File: src/rtl/reg_bank_if.sv
// Register bank port bundle: one op-coded write port, two read ports and the
// carry/zero flags that go to the CPU datapath.
interface reg_bank_if #(
  parameter int WIDTH = 8,
  parameter int DEPTH = 4
);
  localparam int AW = $clog2(DEPTH);

  logic             wr_en;
  logic [AW-1:0]    wr_addr;
  logic [2:0]       op;
  logic [WIDTH-1:0] data_in;
  logic [AW-1:0]    rd_addr_a;
  logic [AW-1:0]    rd_addr_b;
  logic [WIDTH-1:0] rd_data_a;
  logic [WIDTH-1:0] rd_data_b;
  logic             flag_c;
  logic             flag_z;

  modport master (
    output wr_en, wr_addr, op, data_in, rd_addr_a, rd_addr_b,
    input  rd_data_a, rd_data_b, flag_c, flag_z
  );

  modport slave (
    input  wr_en, wr_addr, op, data_in, rd_addr_a, rd_addr_b,
    output rd_data_a, rd_data_b, flag_c, flag_z
  );
endinterface

File: src/rtl/reg_bank.sv
// Multi-mode register bank: DEPTH x WIDTH registers with load/inc/dec/shift/clear
// write port, two combinational read ports (optional bypass) and registered C/Z flags.
module reg_bank #(
  parameter int WIDTH  = 8,
  parameter int DEPTH  = 4,
  parameter bit BYPASS = 1'b1
) (
  input logic         clk_i,
  input logic         rst_ni,
  reg_bank_if.slave   bus
);
  localparam int AW = $clog2(DEPTH);

  typedef enum logic [2:0] {
    OP_HOLD = 3'b000,
    OP_LOAD = 3'b001,
    OP_INC  = 3'b010,
    OP_DEC  = 3'b011,
    OP_SHL  = 3'b100,
    OP_SHR  = 3'b101,
    OP_CLR  = 3'b110,
    OP_RSVD = 3'b111
  } op_e;

  logic [WIDTH-1:0] regs_q [DEPTH];
  logic             flag_c_q, flag_c_d;
  logic             flag_z_q, flag_z_d;

  logic [WIDTH-1:0] cur_val;
  logic [WIDTH-1:0] result;
  logic             carry;
  logic             exec;

  assign cur_val = regs_q[bus.wr_addr];

  always_comb begin
    result = cur_val;
    carry  = 1'b0;
    exec   = 1'b0;
    unique case (op_e'(bus.op))
      OP_LOAD: begin
        result = bus.data_in;
        exec   = bus.wr_en;
      end
      OP_INC: begin
        result = cur_val + 1'b1;
        carry  = &cur_val;
        exec   = bus.wr_en;
      end
      OP_DEC: begin
        result = cur_val - 1'b1;
        carry  = ~|cur_val;
        exec   = bus.wr_en;
      end
      OP_SHL: begin
        result = {cur_val[WIDTH-2:0], 1'b0};
        carry  = cur_val[WIDTH-1];
        exec   = bus.wr_en;
      end
      OP_SHR: begin
        result = {1'b0, cur_val[WIDTH-1:1]};
        carry  = cur_val[0];
        exec   = bus.wr_en;
      end
      OP_CLR: begin
        result = '0;
        exec   = bus.wr_en;
      end
      OP_HOLD, OP_RSVD: begin
        exec   = 1'b0;
      end
      default: begin
        exec   = 1'b0;
      end
    endcase
  end

  always_comb begin
    flag_c_d = flag_c_q;
    flag_z_d = flag_z_q;
    if (exec) begin
      flag_c_d = carry;
      flag_z_d = (result == '0);
    end
  end

  always_ff @(posedge clk_i or negedge rst_ni) begin
    if (!rst_ni) begin
      for (int i = 0; i < DEPTH; i++) begin
        regs_q[i] <= '0;
      end
      flag_c_q <= 1'b0;
      flag_z_q <= 1'b0;
    end else begin
      if (exec) begin
        regs_q[bus.wr_addr] <= result;
      end
      flag_c_q <= flag_c_d;
      flag_z_q <= flag_z_d;
    end
  end

  // Bypass is gated by reset so a pending write never leaks out while reset holds.
  generate
    if (BYPASS) begin : g_bypass
      logic fwd_a, fwd_b;
      assign fwd_a = exec && rst_ni && (bus.rd_addr_a == bus.wr_addr);
      assign fwd_b = exec && rst_ni && (bus.rd_addr_b == bus.wr_addr);
      assign bus.rd_data_a = fwd_a ? result : regs_q[bus.rd_addr_a];
      assign bus.rd_data_b = fwd_b ? result : regs_q[bus.rd_addr_b];
    end else begin : g_direct
      assign bus.rd_data_a = regs_q[bus.rd_addr_a];
      assign bus.rd_data_b = regs_q[bus.rd_addr_b];
    end
  endgenerate

  assign bus.flag_c = flag_c_q;
  assign bus.flag_z = flag_z_q;

  logic [AW-1:0] unused_aw;
  assign unused_aw = '0;
endmodule

File: src/flat_wrapper.sv
// flat-port wrapper written by rule: the top's interface ports become plain ports
module reg_bank_flat 
#(
  parameter int WIDTH  = 8,
  parameter int DEPTH  = 4,
  parameter bit BYPASS = 1'b1
)
  (clk_i, rst_ni, bus_wr_en, bus_wr_addr, bus_op, bus_data_in, bus_rd_addr_a, bus_rd_addr_b, bus_rd_data_a, bus_rd_data_b, bus_flag_c, bus_flag_z);
  reg_bank_if #(.WIDTH(WIDTH), .DEPTH(DEPTH)) bus_i ();
  input logic clk_i;
  input logic rst_ni;
  input wire logic [$bits(bus_i.wr_en)-1:0] bus_wr_en;
  input wire logic [$bits(bus_i.wr_addr)-1:0] bus_wr_addr;
  input wire logic [$bits(bus_i.op)-1:0] bus_op;
  input wire logic [$bits(bus_i.data_in)-1:0] bus_data_in;
  input wire logic [$bits(bus_i.rd_addr_a)-1:0] bus_rd_addr_a;
  input wire logic [$bits(bus_i.rd_addr_b)-1:0] bus_rd_addr_b;
  output wire logic [$bits(bus_i.rd_data_a)-1:0] bus_rd_data_a;
  output wire logic [$bits(bus_i.rd_data_b)-1:0] bus_rd_data_b;
  output wire logic [$bits(bus_i.flag_c)-1:0] bus_flag_c;
  output wire logic [$bits(bus_i.flag_z)-1:0] bus_flag_z;
  assign bus_i.wr_en = bus_wr_en;
  assign bus_i.wr_addr = bus_wr_addr;
  assign bus_i.op = bus_op;
  assign bus_i.data_in = bus_data_in;
  assign bus_i.rd_addr_a = bus_rd_addr_a;
  assign bus_i.rd_addr_b = bus_rd_addr_b;
  assign bus_rd_data_a = bus_i.rd_data_a;
  assign bus_rd_data_b = bus_i.rd_data_b;
  assign bus_flag_c = bus_i.flag_c;
  assign bus_flag_z = bus_i.flag_z;
  reg_bank #(.WIDTH(WIDTH), .DEPTH(DEPTH), .BYPASS(BYPASS)) u_core (.clk_i(clk_i), .rst_ni(rst_ni), .bus(bus_i));
endmodule
File: config.mk
export PLATFORM = asap7
export DESIGN_NAME = reg_bank_flat
export DESIGN_NICKNAME = d
export VERILOG_FILES = /design/src/rtl/reg_bank_if.sv /design/src/rtl/reg_bank.sv /design/src/flat_wrapper.sv
export SDC_FILE = /design/constraint.sdc
export NUM_CORES = 1
export LEC_CHECK = 0
export ABC_AREA = 1
export BUFFER_PORTS_ARGS = -buffer_cell BUFx4_ASAP7_75t_R
export CELL_PAD_IN_SITES_DETAIL_PLACEMENT = 0
export CELL_PAD_IN_SITES_GLOBAL_PLACEMENT = 1
export CORE_UTILIZATION = 35
export CORNER = TC
export DETAILED_ROUTE_END_ITERATION = 10
export PLACE_DENSITY = 0.77
export SLEW_MARGIN = 15
export SYNTH_ARGS = -nofsm -noshare
export SYNTH_HDL_FRONTEND = slang
export SYNTH_SLANG_ARGS = --single-unit
File: constraint.sdc
# times in ps, capacitances in fF
create_clock -name clk_i -period 380 [get_ports clk_i]
set_clock_uncertainty 20 [all_clocks]
set_input_delay 57 -clock clk_i [delete_from_list [all_inputs] [get_ports clk_i]]
set_output_delay 57 -clock clk_i [all_outputs]
set_load 1 [all_outputs]
File: asap7_excerpts/config.mk
# Some lines of asap7/config.mk
# The design's config.mk overrides what is set with ?=.
export DONT_USE_CELLS          = *x1p*_ASAP7* *xp*_ASAP7*
export DONT_USE_CELLS          += SDF* ICG*
export IO_PLACER_H             ?= M4
export IO_PLACER_V             ?= M5
export PLACE_DENSITY ?= 0.60
export MIN_ROUTING_LAYER       ?= M2
export MIN_CLK_ROUTING_LAYER   ?= M4
export MAX_ROUTING_LAYER       ?= M7
File: asap7_excerpts/tech.lef
# Some lines of asap7/lef/asap7_tech_1x_201209.lef
LAYER M2
  TYPE ROUTING ;
  DIRECTION HORIZONTAL ;
  WIDTH 0.018 ;
  PITCH 0.045 0.036 ;
END M2
LAYER M3
  TYPE ROUTING ;
  DIRECTION VERTICAL ;
  PITCH 0.036 ;
  WIDTH 0.018 ;
END M3
LAYER M4
  TYPE ROUTING ;
  DIRECTION HORIZONTAL ;
  PITCH 0.048 ;
  WIDTH 0.024 ;
END M4
LAYER M5
  TYPE ROUTING ;
  DIRECTION VERTICAL ;
  PITCH 0.048 ;
  WIDTH 0.024 ;
END M5
LAYER M6
  TYPE ROUTING ;
  DIRECTION HORIZONTAL ;
  PITCH 0.064 ;
  WIDTH 0.032 ;
END M6
LAYER M7
  TYPE ROUTING ;
  DIRECTION VERTICAL ;
  PITCH 0.064 ;
  WIDTH 0.032 ;
  TYPE ROUTING ;
  DIRECTION VERTICAL ;
END M7
# Some lines of asap7/lef/asap7sc7p5t_28_R_1x_220121a.lef
SITE asap7sc7p5t
  CLASS CORE ;
  SIZE 0.054 BY 0.270 ;
END asap7sc7p5t
File: asap7_excerpts/setRC.tcl
# Some lines of asap7/setRC.tcl
# kohm/um and fF/um, for estimates until the routed wires are extracted.
set_layer_rc -layer M2 -resistance 4.62311E-02 -capacitance 1.84542E-01
set_layer_rc -layer M3 -resistance 3.63251E-02 -capacitance 1.53955E-01
set_layer_rc -layer M4 -resistance 2.03083E-02 -capacitance 1.89434E-01
set_layer_rc -layer M5 -resistance 1.93005E-02 -capacitance 1.71593E-01
set_layer_rc -layer M6 -resistance 1.18619E-02 -capacitance 1.76146E-01
set_layer_rc -layer M7 -resistance 1.25311E-02 -capacitance 1.47030E-01
set_wire_rc -signal -resistance 3.23151E-02 -capacitance 1.73323E-01
set_wire_rc -clock -resistance 5.13971E-02 -capacitance 1.44549E-01
File: asap7_excerpts/cells.lib
/* An excerpt, not the whole library; the values are those that the flow read. It holds, for a
   selection of cell families, the type with the most total area after synthesis of run 1. Some
   cells of the worst setup path after layout of run 1 are included. Some of that path's arcs have
   their delay table, with only the index points near the path's slews and loads. Where several
   tables fit an arc's edges, the slowest sets its delay; tables that set no delay on this path are
   left out. The other tables are samples, cut to their first index points. Units and nominal
   conditions, the same in each file, are given once. Everything else is left out. */
/* asap7/lib/NLDM/asap7sc7p5t_AO_RVT_TT_nldm_211120.lib.gz */
library (asap7sc7p5t_AO_RVT_TT_nldm_211120) {
  delay_model : table_lookup;
  capacitive_load_unit (1,ff);
  leakage_power_unit : "1pW";
  time_unit : "1ps";
  voltage_unit : "1V";
  nom_temperature : 25;
  nom_voltage : 0.7;
  operating_conditions (PVT_0P7V_25C) {
    process : 1;
    temperature : 25;
    voltage : 0.7;
  }
  cell (AOI21x1_ASAP7_75t_R) {
    area : 0.11664;
    leakage_power () {
      value : 126.959;
    }
    pin (Y) {
      direction : output;
      function : "(!A1 * !B) + (!A2 * !B)";
    }
    pin (A1) {
      direction : input;
      capacitance : 1.11252;
      rise_capacitance : 1.09883;
      fall_capacitance : 1.11252;
    }
    pin (A2) {
      direction : input;
      capacitance : 0.963289;
      rise_capacitance : 0.963289;
      fall_capacitance : 0.962465;
    }
    pin (B) {
      direction : input;
      capacitance : 1.13437;
      rise_capacitance : 1.13437;
      fall_capacitance : 1.1324;
    }
  }
}
/* asap7/lib/NLDM/asap7sc7p5t_INVBUF_RVT_TT_nldm_220122.lib.gz */
library (asap7sc7p5t_INVBUF_RVT_TT_nldm_211120) {
  lu_table_template (delay_template_7x7_x1) {
    variable_1 : input_net_transition;
    variable_2 : total_output_net_capacitance;
  }
  cell (BUFx6f_ASAP7_75t_R) {
    area : 0.1458;
    pin (Y) {
      direction : output;
      function : "A";
      timing () {
        related_pin : "A";
        timing_sense : positive_unate;
        timing_type : combinational;
        cell_fall (delay_template_7x7_x1) {
          index_1 ("20, 40");
          index_2 ("2.88, 5.76, 11.52");
          values ( \
            "21.2604, 23.4789, 27.2467", \
            "27.2737, 29.6023, 33.501" \
          );
        }
      }
    }
    pin (A) {
      direction : input;
      capacitance : 1.20287;
      rise_capacitance : 1.20169;
      fall_capacitance : 1.20287;
    }
  }
  cell (INVx2_ASAP7_75t_R) {
    area : 0.05832;
    pin (Y) {
      direction : output;
      function : "!A";
      timing () {
        related_pin : "A";
        timing_sense : negative_unate;
        timing_type : combinational;
        cell_fall (delay_template_7x7_x1) {
          index_1 ("20, 40, 80");
          index_2 ("1.44, 2.88");
          values ( \
            "9.59509, 12.9774", \
            "12.5998, 17.2747", \
            "16.4394, 22.9061" \
          );
        }
      }
    }
    pin (A) {
      direction : input;
      capacitance : 1.19281;
      rise_capacitance : 1.19281;
      fall_capacitance : 1.19161;
    }
  }
}
/* asap7/lib/NLDM/asap7sc7p5t_OA_RVT_TT_nldm_211120.lib.gz */
library (asap7sc7p5t_OA_RVT_TT_nldm_211120) {
  lu_table_template (delay_template_7x7_x1) {
    variable_1 : input_net_transition;
    variable_2 : total_output_net_capacitance;
  }
  cell (OA21x2_ASAP7_75t_R) {
    area : 0.10206;
    leakage_power () {
      value : 177.822;
    }
    pin (Y) {
      direction : output;
      function : "(A1 * B) + (A2 * B)";
    }
    pin (A1) {
      direction : input;
      capacitance : 0.554684;
      rise_capacitance : 0.547145;
      fall_capacitance : 0.554684;
    }
    pin (A2) {
      direction : input;
      capacitance : 0.584891;
      rise_capacitance : 0.583924;
      fall_capacitance : 0.584891;
    }
    pin (B) {
      direction : input;
      capacitance : 0.572654;
      rise_capacitance : 0.572654;
      fall_capacitance : 0.565111;
    }
  }
  cell (OAI21x1_ASAP7_75t_R) {
    area : 0.11664;
    pin (Y) {
      direction : output;
      function : "(!A1 * !A2) + (!B)";
      timing () {
        related_pin : "A1";
        timing_sense : negative_unate;
        timing_type : combinational;
        cell_rise (delay_template_7x7_x1) {
          index_1 ("5, 10, 20");
          index_2 ("2.88, 5.76");
          values ( \
            "18.8372, 30.0249", \
            "20.4185, 31.5702", \
            "23.7343, 34.8714" \
          );
        }
      }
    }
    pin (A1) {
      direction : input;
      capacitance : 1.1124;
      rise_capacitance : 1.1124;
      fall_capacitance : 1.09705;
    }
    pin (A2) {
      direction : input;
      capacitance : 0.952497;
      rise_capacitance : 0.952497;
      fall_capacitance : 0.952422;
    }
    pin (B) {
      direction : input;
      capacitance : 1.25069;
      rise_capacitance : 1.24855;
      fall_capacitance : 1.25069;
    }
  }
}
/* asap7/lib/NLDM/asap7sc7p5t_SEQ_RVT_TT_nldm_220123.lib */
library (asap7sc7p5t_SEQ_RVT_TT_nldm_220123) {
  lu_table_template (delay_template_7x7) {
    variable_1 : input_net_transition;
    variable_2 : total_output_net_capacitance;
  }
  power_lut_template (passive_power_template_7x1) {
    variable_1 : input_transition_time;
  }
  cell (DFFASRHQNx1_ASAP7_75t_R) {
    area : 0.37908;
    leakage_power () {
      value : 288.555;
    }
    pin (QN) {
      direction : output;
      function : "IQN";
      timing () {
        related_pin : "CLK";
        timing_sense : non_unate;
        timing_type : rising_edge;
        cell_rise (delay_template_7x7) {
          index_1 ("10, 20, 40, 80");
          index_2 ("2.88, 5.76, 11.52");
          values ( \
            "66.7304, 80.8384, 105.117", \
            "70.0939, 84.197, 108.496", \
            "75.668, 89.7751, 114.05", \
            "83.5705, 97.6775, 121.97" \
          );
        }
      }
    }
    pin (CLK) {
      direction : input;
      capacitance : 0.462899;
      rise_capacitance : 0.462899;
      fall_capacitance : 0.461096;
      internal_power () {
        when : "(!D * !RESETN * !SETN * !QN)";
        rise_power (passive_power_template_7x1) {
          index_1 ("5, 10");
          values ( \
            "0.267014, 0.264108" \
          );
        }
      }
    }
    pin (D) {
      direction : input;
      capacitance : 0.561679;
      rise_capacitance : 0.561679;
      fall_capacitance : 0.558755;
    }
    pin (RESETN) {
      direction : input;
      capacitance : 0.73979;
      rise_capacitance : 0.73979;
      fall_capacitance : 0.737324;
    }
    pin (SETN) {
      direction : input;
      capacitance : 1.07945;
      rise_capacitance : 1.07724;
      fall_capacitance : 1.07945;
    }
    ff (IQN,IQNN) {
      clear : "!SETN";
      clocked_on : "CLK";
      next_state : "!D";
      preset : "!RESETN";
    }
  }
}
/* asap7/lib/NLDM/asap7sc7p5t_SIMPLE_RVT_TT_nldm_211120.lib.gz */
library (asap7sc7p5t_SIMPLE_RVT_TT_nldm_211120) {
  lu_table_template (delay_template_7x7_x1) {
    variable_1 : input_net_transition;
    variable_2 : total_output_net_capacitance;
  }
  power_lut_template (power_template_7x7_x1) {
    variable_1 : input_transition_time;
    variable_2 : total_output_net_capacitance;
  }
  cell (NAND2x1_ASAP7_75t_R) {
    area : 0.08748;
    leakage_power () {
      value : 91.2355;
    }
    pin (Y) {
      direction : output;
      function : "(!A) + (!B)";
      internal_power () {
        related_pin : "B";
        rise_power (power_template_7x7_x1) {
          index_1 ("5, 10");
          index_2 ("0.72, 1.44");
          values ( \
            "0.193895, 0.201608", \
            "0.186267, 0.19231" \
          );
        }
      }
    }
    pin (A) {
      direction : input;
      capacitance : 0.990183;
      rise_capacitance : 0.990183;
      fall_capacitance : 0.953971;
    }
    pin (B) {
      direction : input;
      capacitance : 0.990331;
      rise_capacitance : 0.988843;
      fall_capacitance : 0.990331;
    }
  }
  cell (NAND2x2_ASAP7_75t_R) {
    area : 0.1458;
    pin (Y) {
      direction : output;
      function : "(!A) + (!B)";
      timing () {
        related_pin : "A";
        timing_sense : negative_unate;
        timing_type : combinational;
        cell_fall (delay_template_7x7_x1) {
          index_1 ("5, 10, 20, 40");
          index_2 ("2.88, 5.76");
          values ( \
            "9.55739, 13.724", \
            "10.8969, 15.0795", \
            "13.0343, 17.5274", \
            "16.1821, 21.4643" \
          );
        }
      }
    }
    pin (A) {
      direction : input;
      capacitance : 1.92205;
      rise_capacitance : 1.92205;
      fall_capacitance : 1.84754;
    }
    pin (B) {
      direction : input;
      capacitance : 2.03952;
      rise_capacitance : 2.03814;
      fall_capacitance : 2.03952;
    }
  }
  cell (NOR2x1_ASAP7_75t_R) {
    area : 0.08748;
    leakage_power () {
      value : 82.0628;
    }
    pin (Y) {
      direction : output;
      function : "(!A * !B)";
    }
    pin (A) {
      direction : input;
      capacitance : 1.00136;
      rise_capacitance : 0.963743;
      fall_capacitance : 1.00136;
    }
    pin (B) {
      direction : input;
      capacitance : 1.01718;
      rise_capacitance : 1.01718;
      fall_capacitance : 1.01471;
    }
  }
  cell (NOR2x2_ASAP7_75t_R) {
    area : 0.1458;
    pin (Y) {
      direction : output;
      function : "(!A * !B)";
      timing () {
        related_pin : "A";
        timing_sense : negative_unate;
        timing_type : combinational;
        cell_fall (delay_template_7x7_x1) {
          index_1 ("40, 80, 160");
          index_2 ("1.44, 2.88");
          values ( \
            "18.053, 21.9103", \
            "24.284, 29.2631", \
            "32.8852, 39.7277" \
          );
        }
      }
    }
    pin (A) {
      direction : input;
      capacitance : 1.93079;
      rise_capacitance : 1.86264;
      fall_capacitance : 1.93079;
    }
    pin (B) {
      direction : input;
      capacitance : 2.05083;
      rise_capacitance : 2.05083;
      fall_capacitance : 2.04352;
    }
  }
  cell (XOR2x1_ASAP7_75t_R) {
    area : 0.17496;
    pin (Y) {
      direction : output;
      function : "(A * !B) + (!A * B)";
      timing () {
        related_pin : "A";
        timing_sense : positive_unate;
        timing_type : combinational;
        when : "!B";
        cell_fall (delay_template_7x7_x1) {
          index_1 ("10, 20");
          index_2 ("0.72, 1.44");
          values ( \
            "24.0572, 26.0569", \
            "26.6104, 28.6239" \
          );
        }
      }
    }
    pin (A) {
      direction : input;
      capacitance : 1.519;
      rise_capacitance : 1.519;
      fall_capacitance : 1.50278;
    }
    pin (B) {
      direction : input;
      capacitance : 1.52258;
      rise_capacitance : 1.52258;
      fall_capacitance : 1.4808;
    }
  }
}
---- Word-level counts from Yosys, hierarchy flattened ----
Cells that the tools add are included.
operators by class
  add/sub/neg operators ................... 2
  $lt $le $gt $ge ......................... 4
  equality and inequality tests ........... 9
  mux-type cells .......................... 17
  bitwise operators ....................... 3
  reduce and logical (&&, ||, !) cells .... 11
operators by type and width
  kind                   number
  $mux W8                9
  $bmux W8 S2            3
  $pmux W8 S6            1
  $bwmux W32             1
  $demux W8 S2           1
  $eq A3 B3 Y1 const B   4
  $ge A3 B3 Y1 const B   3
  $not A2 Y3             3
  $add A8 B1 Y8 const B  1
  $logic_not A8 Y1       1
  $reduce_and A8 Y1      1
  $reduce_or A8 Y1       1
  $sub A8 B1 Y8 const B  1
  $eq A3 B2 Y1 const B   2
  $reduce_or A6 Y1       1
  $eq A2 B2 Y1           2
  $logic_and A1 B1 Y1    4
  $pmux W1 S4            1
  $eq A3 B1 Y1 const B   1
  $logic_not A3 Y1       1
  $lt A3 B1 Y1 const B   1
  $pmux W1 S2            1
  $reduce_or A2 Y1       1
  $logic_not A1 Y1       1
word-level totals
  register bits ........................... 34
  input port bits ......................... 20
  output and inout port bits .............. 18

---- Logic depth before layout (Yosys ltp) ----
Gate-level depths: netlist of run 1.
  depth in word-level cells ............... 7
  mapped depth ............................ 17
  mapped depth without buffers ............ 16

---- Least setup slack after synthesis of run 1 ----
Ideal clock, no wire load.
  kind .................................... in2out
  from .................................... input port bus_wr_addr[0]
  to ...................................... output port bus_rd_data_a[6]
  arrival time ............................ 341.6 ps
  slack ................................... -38.6 ps
  stages on the path ...................... 15
  buffers on the path ..................... 2
  path through ............................ BUFx12f BUFx12f NOR2x2 OAI21x1 NAND2x2 FAx1 INVx1 OAI21x1 NOR2x1 AOI21x1 AND2x2 OAI21x1 INVx2 NAND2x1 OA21x2
on the way
  longest elaborated chain between the ends .. 7
RTL lines
  item                                            RTL line                        text
  start, declared                                 flat_wrapper.sv:13              input wire logic [$bits(bus_i.wr_addr)-1:0] bus_wr_addr;
  $not A2 Y3 (implied by the code)                reg_bank.sv:34                  assign cur_val = regs_q[bus.wr_addr];
  $bmux W8 S2                                     reg_bank.sv:34
  $mux W8 (implied by the code) (2 in a row)      reg_bank.sv:34
  $sub A8 B1 Y8 or $add A8 B1 Y8 (tied branches)  reg_bank.sv:51, reg_bank.sv:46
  $pmux W8 S6                                     reg_bank.sv:40                  unique case (op_e'(bus.op))
  $mux W8 (*)                                     reg_bank.sv:109                 assign bus.rd_data_a = fwd_a ? result : regs_q[bus.rd_addr_a];
  end, declared                                   flat_wrapper.sv:18              output wire logic [$bits(bus_i.rd_data_a)-1:0] bus_rd_data_a;
Mark *: on every way between the ends. The rest lies on a longest branch, timed or not. The select of a mux whose other input is x is not followed.

---- Final worst setup path of run 1 ----
  from .................................... register u_core.regs_q[25] in the netlist's numbering
  to ...................................... output port bus_rd_data_a[5]
on the way
  longest elaborated chain between the ends .. 6
RTL lines
  item                                            RTL line                        text
  start, declared                                 reg_bank.sv:25                  logic [WIDTH-1:0] regs_q [DEPTH];
  start signal, assigned by index                 reg_bank.sv:96                  regs_q[bus.wr_addr] <= result;
  $bmux W8 S2 (*)                                 reg_bank.sv:34
  $mux W8 (implied by the code) (*) (2 in a row)  reg_bank.sv:34
  $sub A8 B1 Y8 or $add A8 B1 Y8 (tied branches)  reg_bank.sv:51, reg_bank.sv:46
  $pmux W8 S6 (*)                                 reg_bank.sv:40
  $mux W8 (*)                                     reg_bank.sv:109
Marks and branches as above.

---- Use of the excerpt's cells after synthesis of run 1 ----
cells by type
  cell                           number  area of all instances (µm²)
  DFFASRHQNx1                    34      12.889
  NAND2x1                        102     8.923
  OA21x2                         43      4.389
  NOR2x1                         48      4.199
  OAI21x1                        30      3.499
  AOI21x1                        24      2.799
  NAND2x2                        8       1.166
  NOR2x2                         8       1.166
  INVx2                          8       0.467
  XOR2x1                         1       0.175
  BUFx6f                         1       0.146
  types not in the excerpt (25)  192     17.175
  all cells                      499     56.993

---- Cell delays on the worst setup path of the routed design of run 1 ----
With extracted wires. A load is pins plus wire; the timer also models wire resistance, so a delay can differ from the table's value at that load.
launch
  kind .................................... reg2out
  launch clock arrival .................... 55.3 ps
arc by arc
  cell         arc        edge in and out  input wire delay (ps)  slew at the input (ps)  fanout  load capacitance (fF)  cell delay (ps)
  DFFASRHQNx1  CLK to QN  rise to rise     0.0                    22.0                    2       3.24                   72.2
  NOR2x2       A to Y     rise to fall     0.5                    43.2                    2       2.05                   20.2
  OAI21x1      A1 to Y    fall to rise     0.2                    19.7                    2       3.01                   24.0
  NAND2x2      A to Y     rise to fall     0.4                    34.5                    2       3.16                   15.7
  BUFx6f       A to Y     fall to fall     0.2                    20.1                    2       4.36                   22.3
  NOR2x2       B to Y     fall to rise     0.3                    10.1                    2       2.82                   12.7
  NAND2x2      A to Y     rise to fall     0.2                    17.2                    2       3.17                   12.8
  NAND2x2      A to Y     fall to rise     0.2                    21.1                    3       3.80                   20.8
  OAI21x1      A1 to Y    rise to fall     0.4                    25.3                    1       1.58                   14.2
  XOR2x1       A to Y     fall to fall     0.1                    19.7                    1       0.99                   27.3
  OAI21x1      A2 to Y    fall to rise     0.1                    14.1                    2       3.22                   22.3
  INVx2        A to Y     rise to fall     1.0                    41.0                    2       2.26                   15.3
  NAND2x1      B to Y     fall to rise     0.2                    17.4                    1       0.72                   12.5
  OA21x2       B to Y     rise to rise     0.1                    14.2                    1       1.23                   23.3
  BUFx6f       A to Y     rise to rise     0.0                    12.0                    1       1.18                   15.6
end of the path
  arrival time ............................ 390.5 ps
  data required time ...................... 303.0 ps
  slack ................................... -87.5 ps

==> impl_metrics.env, run 1 <==
export IMPL_end_kind="output port"
export IMPL_syn2layout_area_growth_pct=38.07
export IMPL_ys_flop_type="DFFASRHQNx1"
export IMPL_crit_buf_inv=3
export IMPL_antenna_diode_count=0
export IMPL_postSynthCellCount=499
export IMPL_ant_nets=0
export IMPL_groute_usage_overall=0.08372
export IMPL_seq_area_frac_synth=0.2261
export IMPL_drtPass1Iterations=3
export IMPL_p_leak_nw=65.23
export IMPL_path_cells="NOR2x2, OAI21x1, NAND2x2, BUFx6f, NOR2x2, NAND2x2, NAND2x2, OAI21x1, XOR2x1, OAI21x1, INVx2, NAND2x1, OA21x2, BUFx6f"
export IMPL_nNetsFinal=719
export IMPL_vias=5012
export IMPL_cts_max_path_buffers=2
export IMPL_rows=46
export IMPL_gr_total_overflow=0
export IMPL_gp_congestion=0.5861
export IMPL_synth_area_leader_cell="DFFASRHQNx1"
export IMPL_grt_pass1_wl_microns=2326
export IMPL_hpwl_microns=1198
export IMPL_wl_per_cell_microns=1.808
export IMPL_async_flop_share=1.000
export IMPL_core_sq_um=157.6
export IMPL_crit_type="register to output port"
export IMPL_via_per_inst=6.336
export IMPL_timing_fmax_mhz=2139
export IMPL_final_cell_mix="131 x BUFx3, 98 x NAND2x1, 52 x INVx1"
export IMPL_vdd_ir_drop_max_mv=1.990
export IMPL_min_period_over_period=1.230
export IMPL_arrival_ps=391
export IMPL_design_area_sq_um=78.69
export IMPL_wirelength_microns=1430
export IMPL_min_path_type="input pin to async pin"
export IMPL_root_buffer="BUFx4"
export IMPL_cp_max_fo=3
export IMPL_clk_pin_slew_ps=22
export IMPL_synth_area_leaders="DFFASRHQNx1 23%, NAND2x1 16%, OA21x2 7.7%, NOR2x1 7.4%, OAI21x1 6.1%"
export IMPL_cp_required_ps=303
export IMPL_slowest_delay_ps=72
export IMPL_finalNonFillerCells=791
export IMPL_synth_area_per_cell_sq_um=0.1142
export IMPL_netlist_area_leader_share=0.2261
export IMPL_fillers=872
export IMPL_worstMarginPinSlew_ps=94.77
export IMPL_p_per_area_nw_per_um2=8918
export IMPL_layout_setup_ws_ps=-87.54
export IMPL_final_common_cell="BUFx3"
export IMPL_critPathTopFamily="simple AND/OR/NAND/NOR gates"
export IMPL_tritoncts="built"
export IMPL_die_w_microns=14.76
export IMPL_drc_errors=0
export IMPL_cap_violations=0
export IMPL_startpoint_type="register"
export IMPL_grt_pass1_vias=4724
export IMPL_syn_area_sq_um=56.99
export IMPL_chipHeight_microns=14.76
export IMPL_synth_seq_cells=34
export IMPL_status="complete, but fails checks"
export IMPL_die_area_sq_um=217.9
export IMPL_io_pins=38
export IMPL_start_util=0.3616
export IMPL_dp_cells=762
export IMPL_relSlewSlack=0.7038
export IMPL_io_buffers=37
export IMPL_hold_viol_final=0
export IMPL_cts_buffers=5
export IMPL_grt_max_degree=31
export IMPL_period_needed_ps=467.5
export IMPL_violations="setup timing"
export IMPL_finalMaxSlewViolations=0
export IMPL_finalPower_uw=701.7
export IMPL_setup_violations=17
export IMPL_yosys_warnings=1
export IMPL_first_iter_violations=68
export IMPL_dpl_instance_area_sq_um=74.50
export IMPL_holdWs_ps=14.53
export IMPL_ys_types=36
export IMPL_cts_max_level=2
export IMPL_rsz0062_at_grt="yes"
export IMPL_post_route_util=0.4993
export IMPL_clk_latency_ps=56
export IMPL_cpMaxStageDelayCell="DFFASRHQNx1"
export IMPL_clock_sinks=34
export IMPL_drive_above_1_share=0.4278
-- final timing paths --
path | start | to | slack [ps] | cells past startpoint
min reg2reg | u_core.bus.flag_c$_DFFE_PN0P_ | u_core.bus.flag_c$_DFFE_PN0P_ | 43 | 1
max in group asynchronous | rst_ni | u_core.regs_q[1]$_DFFE_PN0P_ | 280 | 3
max reg2reg | u_core.regs_q[25]$_DFFE_PN0P_ | u_core.bus.flag_z$_DFFE_PN0P_ | -24 | 16
min in group clk_i | bus_wr_en | u_core.bus.flag_z$_DFFE_PN0P_ | 18 | 3
max | u_core.regs_q[25]$_DFFE_PN0P_ | bus_rd_data_a[5] | -88 | 14
min | rst_ni | u_core.regs_q[10]$_DFFE_PN0P_ | 15 | 3
-- registers in the layout, summed over array words and instances (netlist names) --
signal / cells
u_core.bus.flag_c: 1
u_core.bus.flag_z: 1
u_core.regs_q: 32
-- layer usage --
layer,GRT usage,wire [microns]
M7,0,0
M6,0,0
M5,0.01518,19
M4,0.009777,99
M3,0.1729,716
M2,0.2058,593
-- cell usage after synthesis, types with 8 or more instances --
| cell | instances |
|---|---|
| AND2x2 | 11 |
| AND3x1 | 10 |
| AO21x1 | 26 |
| AO32x1 | 14 |
| AOI21x1 | 24 |
| AOI22x1 | 8 |
| BUFx2 | 23 |
| DFFASRHQNx1 | 34 |
| INVx1 | 60 |
| INVx2 | 8 |
| NAND2x1 | 102 |
| NAND2x2 | 8 |
| NOR2x1 | 48 |
| NOR2x2 | 8 |
| OA21x2 | 43 |
| OAI21x1 | 30 |
-- worst min-delay path: cells and delay by family --
kind     cells  cell delay, ps
buf+inv      3              63
-- where the power goes --
part           leakage (nW)  switching [mW]  internal (mW)
Clock                  1.24          0.0380         0.0447
Combinational          58.0           0.225          0.240
Sequential             5.94          0.0216          0.132
-- through the flow --
stage / setup slack (ps) / setup TNS, ps
after CTS: -87.61 / -1156
after detailed placement: -80.65 / -1422
after global routing: -101.2 / -1366
after global placement: -75.32 / -1274
after floorplan: -36.01 / -273.1
final: -87.54 / -1111
-- what timing repair did --
item,CTS,global route
resized for setup,44,10
hold buffers,2,0
pin swaps,55,50
setup endpoints to repair,17,25
endpoints found under the hold margin,4,0
setup buffers,16,12
-- final cells by class --
type | count | area (sq um) | area share
Clock buffer | 7 | 0.8894 | 0.01130
Clock inverter | 1 | 0.08748 | 0.001112
Inverter | 70 | 3.397 | 0.04317
Multi-Input combinational cell | 366 | 38.75 | 0.4925
Sequential cell | 34 | 12.89 | 0.1638
Tap cell | 92 | 2.683 | 0.03409
Tie cell | 34 | 1.487 | 0.01890
Timing Repair Buffer | 187 | 18.50 | 0.2351
-- cells by family after synthesis --
logic type               after synthesis  share of synthesized area
adder cells (fa/ha/maj)                1                   0.003581
XOR/XNOR                               9                    0.02558
other                                  1                  0.0007675
flip-flops                            34                     0.2261
AND/OR/NAND/NOR                      200                     0.3336
buffers and inverters                 98                     0.1016
AO/OA/AOI/OAI                        156                     0.3088
Power figures use the tool's default switching activity.
==> run 2: changes to the inputs <==
- PLACE_DENSITY: 0.77 -> not set
- PLACE_DENSITY_LB_ADDON: not set -> 0.1
==> run 2 against run 1 <==
The run still ends with setup timing unresolved. Flip-flop and latch count unchanged. Via count increased by 0.72%. Highest routed layer unchanged. Die area unchanged. Clock-buffer cell count unchanged. Clock power increased by 2%. First-iteration DRC count increased by 26%. Total power decreased by 1.1%. Non-clock buffer count decreased by 5. Final area decreased by 0.54%. Register-to-register slack improved by 5 ps.
==> impl_metrics.env, run 2 (synthesized netlist as in run 1, its figures left out) <==
export IMPL_status="complete, but fails checks"
export IMPL_violations="setup timing"
export IMPL_hpwl_microns=1261
export IMPL_clock_sinks=34
export IMPL_io_buffers=37
export IMPL_rows=46
export IMPL_clk_latency_ps=57
export IMPL_grt_pass1_wl_microns=2437
export IMPL_worstMarginPinSlew_ps=119.9
export IMPL_drtPass1Iterations=4
export IMPL_ant_nets=0
export IMPL_setup_violations=17
export IMPL_cp_common_cell="OAI21x1"
export IMPL_drive_above_1_share=0.4265
export IMPL_gp_congestion=0.5707
export IMPL_rsz0062_at_grt="yes"
export IMPL_dp_cells=762
export IMPL_slowest_delay_ps=72
export IMPL_nNetsFinal=714
export IMPL_cp_required_ps=303
export IMPL_groute_usage_overall=0.09006
export IMPL_path_cells="NOR2x2, OAI21x1, NAND2x2, BUFx6f, NAND2x2, OAI21x1, NAND2x2, OAI21x1, XOR2x1, OAI21x1, INVx2, NAND2x1, OA21x2, BUFx6f"
export IMPL_cap_violations=0
export IMPL_die_area_sq_um=217.9
export IMPL_timing_fmax_mhz=2146
export IMPL_cts_max_level=2
export IMPL_via_per_inst=6.422
export IMPL_regToRegSetupSlack_ps=-19
export IMPL_setup_tns_ps=-1136
export IMPL_gr_total_overflow=0
export IMPL_finalNonFillerCells=786
export IMPL_route_m4_wl_microns=122
export IMPL_relSlewSlack=0.6254
export IMPL_tritoncts="built"
export IMPL_grt_max_degree=35
export IMPL_wl_per_cell_microns=1.975
export IMPL_startpoint_type="register"
export IMPL_vdd_ir_drop_max_mv=2.071
export IMPL_cts_buffers=5
export IMPL_chipHeight_microns=14.76
export IMPL_cts_max_path_buffers=2
export IMPL_wirelength_microns=1552
export IMPL_antenna_diode_count=0
export IMPL_clk_pin_slew_ps=24
export IMPL_cp_startpoint="u_core.regs_q[9]$_DFFE_PN0P_"
export IMPL_layout_setup_ws_ps=-85.94
export IMPL_largest_register_ff_count=32
export IMPL_grt_pass1_vias=4691
export IMPL_crit_type="register to output port"
export IMPL_die_w_microns=14.76
export IMPL_cpMaxStageDelayCell="DFFASRHQNx1"
export IMPL_start_util=0.3616
export IMPL_vias=5048
export IMPL_finalPower_uw=694.0
export IMPL_wl_m2_microns=649
export IMPL_min_period_over_period=1.226
export IMPL_end_kind="output port"
export IMPL_final_common_cell="BUFx3"
export IMPL_drc_errors=0
export IMPL_hold_viol_final=0
export IMPL_top_register="u_core.regs_q"
export IMPL_dr_wl_m3_microns=748
export IMPL_reg2reg_depth=15
export IMPL_io_pins=38
export IMPL_core_sq_um=157.6
export IMPL_first_iter_violations=86
export IMPL_min_path_type="input pin to async pin"
export IMPL_finalMaxSlewViolations=0
export IMPL_period_needed_ps=465.9
export IMPL_holdWs_ps=14.09
export IMPL_p_per_area_nw_per_um2=8867
export IMPL_p_leak_nw=64.87
export IMPL_topRoutingLayerUsed="M5"
export IMPL_syn2layout_area_growth_pct=37.32
export IMPL_cp_max_fo=3
export IMPL_pre_cts_ws_ps=-78.74
export IMPL_arrival_ps=389
export IMPL_r2r_end="u_core.bus.flag_z$_DFFE_PN0P_"
export IMPL_final_cell_mix="126 x BUFx3, 98 x NAND2x1, 51 x INVx1"
export IMPL_root_buffer="BUFx4"
export IMPL_reg2reg_from="u_core.regs_q[9]$_DFFE_PN0P_"
==> run 2: area by class of cell <==
| cell class | instances | area (sq um) |
|---|---|---|
| fillers | 923 | 79.34 |
| clock inverters | 1 | 0.08748 |
| multi-input cells | 366 | 38.71 |
| inverters | 70 | 3.412 |
| well taps | 92 | 2.683 |
| tie cells | 34 | 1.487 |
| repair buffers | 182 | 18.11 |
| clock buffers | 7 | 0.8894 |
| flip-flops and latches | 34 | 12.89 |
==> run 2: worst max-delay path by stage <==
stage                            end  slack (ps)  cells after the start
floorplan           bus_rd_data_a[6]         -36                     15
global placement    bus_rd_data_b[6]         -77                     16
detailed placement  bus_rd_data_a[6]         -79                     16
CTS                 bus_rd_data_a[6]         -86                     14
global route        bus_rd_data_b[5]        -102                     14
finish              bus_rd_data_b[5]         -86                     14
==> run 2: metrics by stage <==
stage,util,area [sq um]
final,0.4966,78.27
after global routing,0.4966,78.27
after CTS,0.4957,78.12
after detailed placement,0.4738,74.68
after global placement,0.4738,74.68
after floorplan,-,58.61
==> run 2: where the power goes <==
group / leakage, nW / internal [mW] / switching [mW]
Combinational: 57.7 / 0.233 / 0.223
Sequential: 5.94 / 0.132 / 0.0213
Clock: 1.24 / 0.0448 / 0.0398
==> run 2: repair_timing <==
| action | in CTS | in global routing |
|---|---|---|
| endpoints found under the setup margin | 17 | 21 |
| resized for setup | 47 | 2 |
| pin swaps | 53 | 39 |
| setup buffers | 16 | 4 |
| hold buffers | 0 | 0 |
| gates cloned | 1 | 0 |
==> run 2: per-layer routing <==
layer,vias up,GRT usage
M1,1984,-
M2,2772,0.2179
M3,267,0.1833
M4,25,0.01531
M5,0,0.01826
M6,0,0
M7,-,0.001068
==> run 2: critical path: cells and delay by family (launching register included) <==
kind	cells	cell delay, ps
xor+xnor	1	27
compound gates	5	98
flops	1	72
buf+inv	3	52
simple gates	5	79
==> run 3: changes to the inputs <==
- BUFFER_PORTS_ARGS: -buffer_cell BUFx4_ASAP7_75t_R -> not set
- DONT_BUFFER_PORTS: not set -> 1
==> run 3 against run 2 <==
The flow finishes with violations (hold timing, setup timing). Wire length fell by 2.4%. Total power fell by 9.2%. Critical endpoint is now bus_rd_data_a[5]. Via count fell by 5.8%. Final cell count fell by 9.3%. Clock power fell by 2%. Register-to-register slack improved by 5 ps. Non-clock buffer count fell by 72. Highest routed layer unchanged. Final area fell by 10%.
==> impl_metrics.env, run 3 (synthesized netlist as in run 1, its figures left out) <==
export IMPL_status="complete, but fails checks"
export IMPL_violations="hold timing, setup timing"
export IMPL_end_kind="output port"
export IMPL_timing_fmax_mhz=2191
export IMPL_clk_pin_slew_ps=24
export IMPL_clock_sinks=34
export IMPL_gr_total_overflow=0
export IMPL_holdWs_ps=-0.8527
export IMPL_setup_tns_ps=-946.1
export IMPL_m2_usage=0.2204
export IMPL_cts_max_path_buffers=2
export IMPL_gp_congestion=0.5726
export IMPL_p_leak_nw=53.27
export IMPL_finalMaxSlewViolations=0
export IMPL_seq_area_sq_um=12.89
export IMPL_wl_per_cell_microns=2.125
export IMPL_wl_m2_microns=669
export IMPL_startpoint_type="register"
export IMPL_antenna_diode_count=0
export IMPL_drc_errors=0
export IMPL_final_cell_mix="100 x BUFx3, 98 x NAND2x1, 54 x INVx1"
export IMPL_relSlewSlack=0.4703
export IMPL_worstMarginPinSlew_ps=169.5
export IMPL_io_pins=38
export IMPL_syn2layout_area_growth_pct=22.95
export IMPL_groute_usage_overall=0.08747
export IMPL_drive_above_1_share=0.3527
export IMPL_final_common_cell="BUFx3"
export IMPL_wirelength_microns=1515
export IMPL_via_per_inst=6.670
export IMPL_dp_cells=694
export IMPL_chipHeight_microns=14.76
export IMPL_p_int_uw=364.6
export IMPL_die_area_sq_um=217.9
export IMPL_hold_viol_final=2
export IMPL_cts_max_level=2
export IMPL_first_iter_violations=41
export IMPL_regToRegSetupSlack_ps=-14
export IMPL_dr_wl_m3_microns=717
export IMPL_drtPass1Iterations=3
export IMPL_layout_setup_ws_ps=-76.49
export IMPL_core_sq_um=157.6
export IMPL_p_sw_frac=0.4211
export IMPL_finalNonFillerCells=713
export IMPL_m4_usage=0.01642
export IMPL_grt_pass1_wl_microns=2350
export IMPL_grt_max_degree=35
export IMPL_min_path_type="input pin to async pin"
export IMPL_start_util=0.3616
export IMPL_cap_violations=0
export IMPL_rsz0062_at_grt="yes"
export IMPL_io_buffers=0
export IMPL_hpwl_microns=1208
export IMPL_power_switching_uw=265.2
export IMPL_vdd_ir_drop_max_mv=2.032
export IMPL_route_m4_wl_microns=106
export IMPL_reg2reg_depth=16
export IMPL_fillers=865
export IMPL_top_register="u_core.regs_q"
export IMPL_setup_violations=19
export IMPL_p_per_area_nw_per_um2=8988
export IMPL_vias=4756
export IMPL_period_needed_ps=456.5
export IMPL_die_w_microns=14.76
export IMPL_cp_required_ps=303
export IMPL_reg2reg_from="u_core.regs_q[26]$_DFFE_PN0P_"
export IMPL_rows=46
export IMPL_largest_register_ff_count=32
export IMPL_min_period_over_period=1.201
export IMPL_grt_util_m3=0.1719
export IMPL_clk_latency_ps=56
export IMPL_ant_nets=0
export IMPL_seqPwrFrac=0.246
export IMPL_root_buffer="BUFx4"
export IMPL_cts_buffers=5
export IMPL_crit_type="register to output port"
export IMPL_post_route_util=0.4446
export IMPL_arrival_ps=379
export IMPL_finalPower_uw=629.8
export IMPL_cp_max_fo=4
export IMPL_nNetsFinal=642
export IMPL_grt_busiest_layer="M2"
export IMPL_share_comb_of_total_power=0.622
export IMPL_multiInputGateArea_sq_um=38.68
export IMPL_r2r_end="u_core.bus.flag_z$_DFFE_PN0P_"
export IMPL_clock_power_share=0.132
export IMPL_grt_pass1_vias=4314
export IMPL_tritoncts="built"
run 3: layer usage:
layer	share of wire	up-vias
M2	0.44	2690
M5	0.014	0
M7	0	-
M4	0.070	17
M3	0.47	209
M6	0	0
M1	-	1840
run 3: how the worst max path moves through the flow:
stage / from / to / slack (ps) / cells after the start
global placement: bus_wr_addr[0] / bus_rd_data_a[6] / -29 / 14
floorplan: bus_wr_addr[0] / bus_rd_data_a[6] / -36 / 15
detailed placement: bus_wr_addr[0] / bus_rd_data_a[6] / -31 / 14
global route: u_core.regs_q[25]$_DFFE_PN0P_ / bus_rd_data_a[5] / -93 / 13
finish: u_core.regs_q[8]$_DFFE_PN0P_ / bus_rd_data_a[5] / -76 / 13
CTS: u_core.regs_q[25]$_DFFE_PN0P_ / bus_rd_data_a[5] / -76 / 13
run 3: cell type report:
| type | count | area share |
|---|---|---|
| tie | 34 | 0.02122 |
| inverter | 70 | 0.04786 |
| multi-input combinational | 366 | 0.5520 |
| timing repair buffer | 110 | 0.1436 |
| tap | 92 | 0.03829 |
| sequential | 34 | 0.1839 |
| clock buffer | 7 | 0.01311 |
run 3: critical path: stages (launching register included):
cell,delay (ps)
DFFASRHQNx1,68
NOR2x1,20
OAI21x1,26
NAND2x2,15
BUFx3,28
NAND2x2,13
OAI21x1,16
NAND2x2,19
OAI21x1,14
XOR2x1,28
OAI21x1,22
INVx2,15
NAND2x1,12
OA21x2,24
run 3: stage by stage:
step / instance area (sq um) / worst slack (ps)
floorplan: 58.61 / -36.01
global placement: 67.67 / -28.86
detailed placement: 67.67 / -30.69
CTS: 69.60 / -76.11
global route: 70.07 / -92.76
finish: 70.07 / -76.49
run 3: power groups by stage:
| stage | Sequential (mW) | Clock [mW] | Combinational [mW] |
|---|---|---|---|
| detailed placement | 0.157 | 0 | 0.373 |
| finish | 0.155 | 0.0831 | 0.392 |
| global route | 0.157 | 0.0883 | 0.411 |
| floorplan | 0.169 | 0 | 0.257 |
| global placement | 0.157 | 0 | 0.372 |
| CTS | 0.155 | 0.0849 | 0.387 |
run 3: what timing repair did:
action	in CTS	in global routing
hold buffers	2	0
cloned	0	0
setup buffers	6	4
pin swaps	17	5
setup endpoints to repair	21	26
gates resized for setup	10	3
endpoints found under the hold margin	35	0
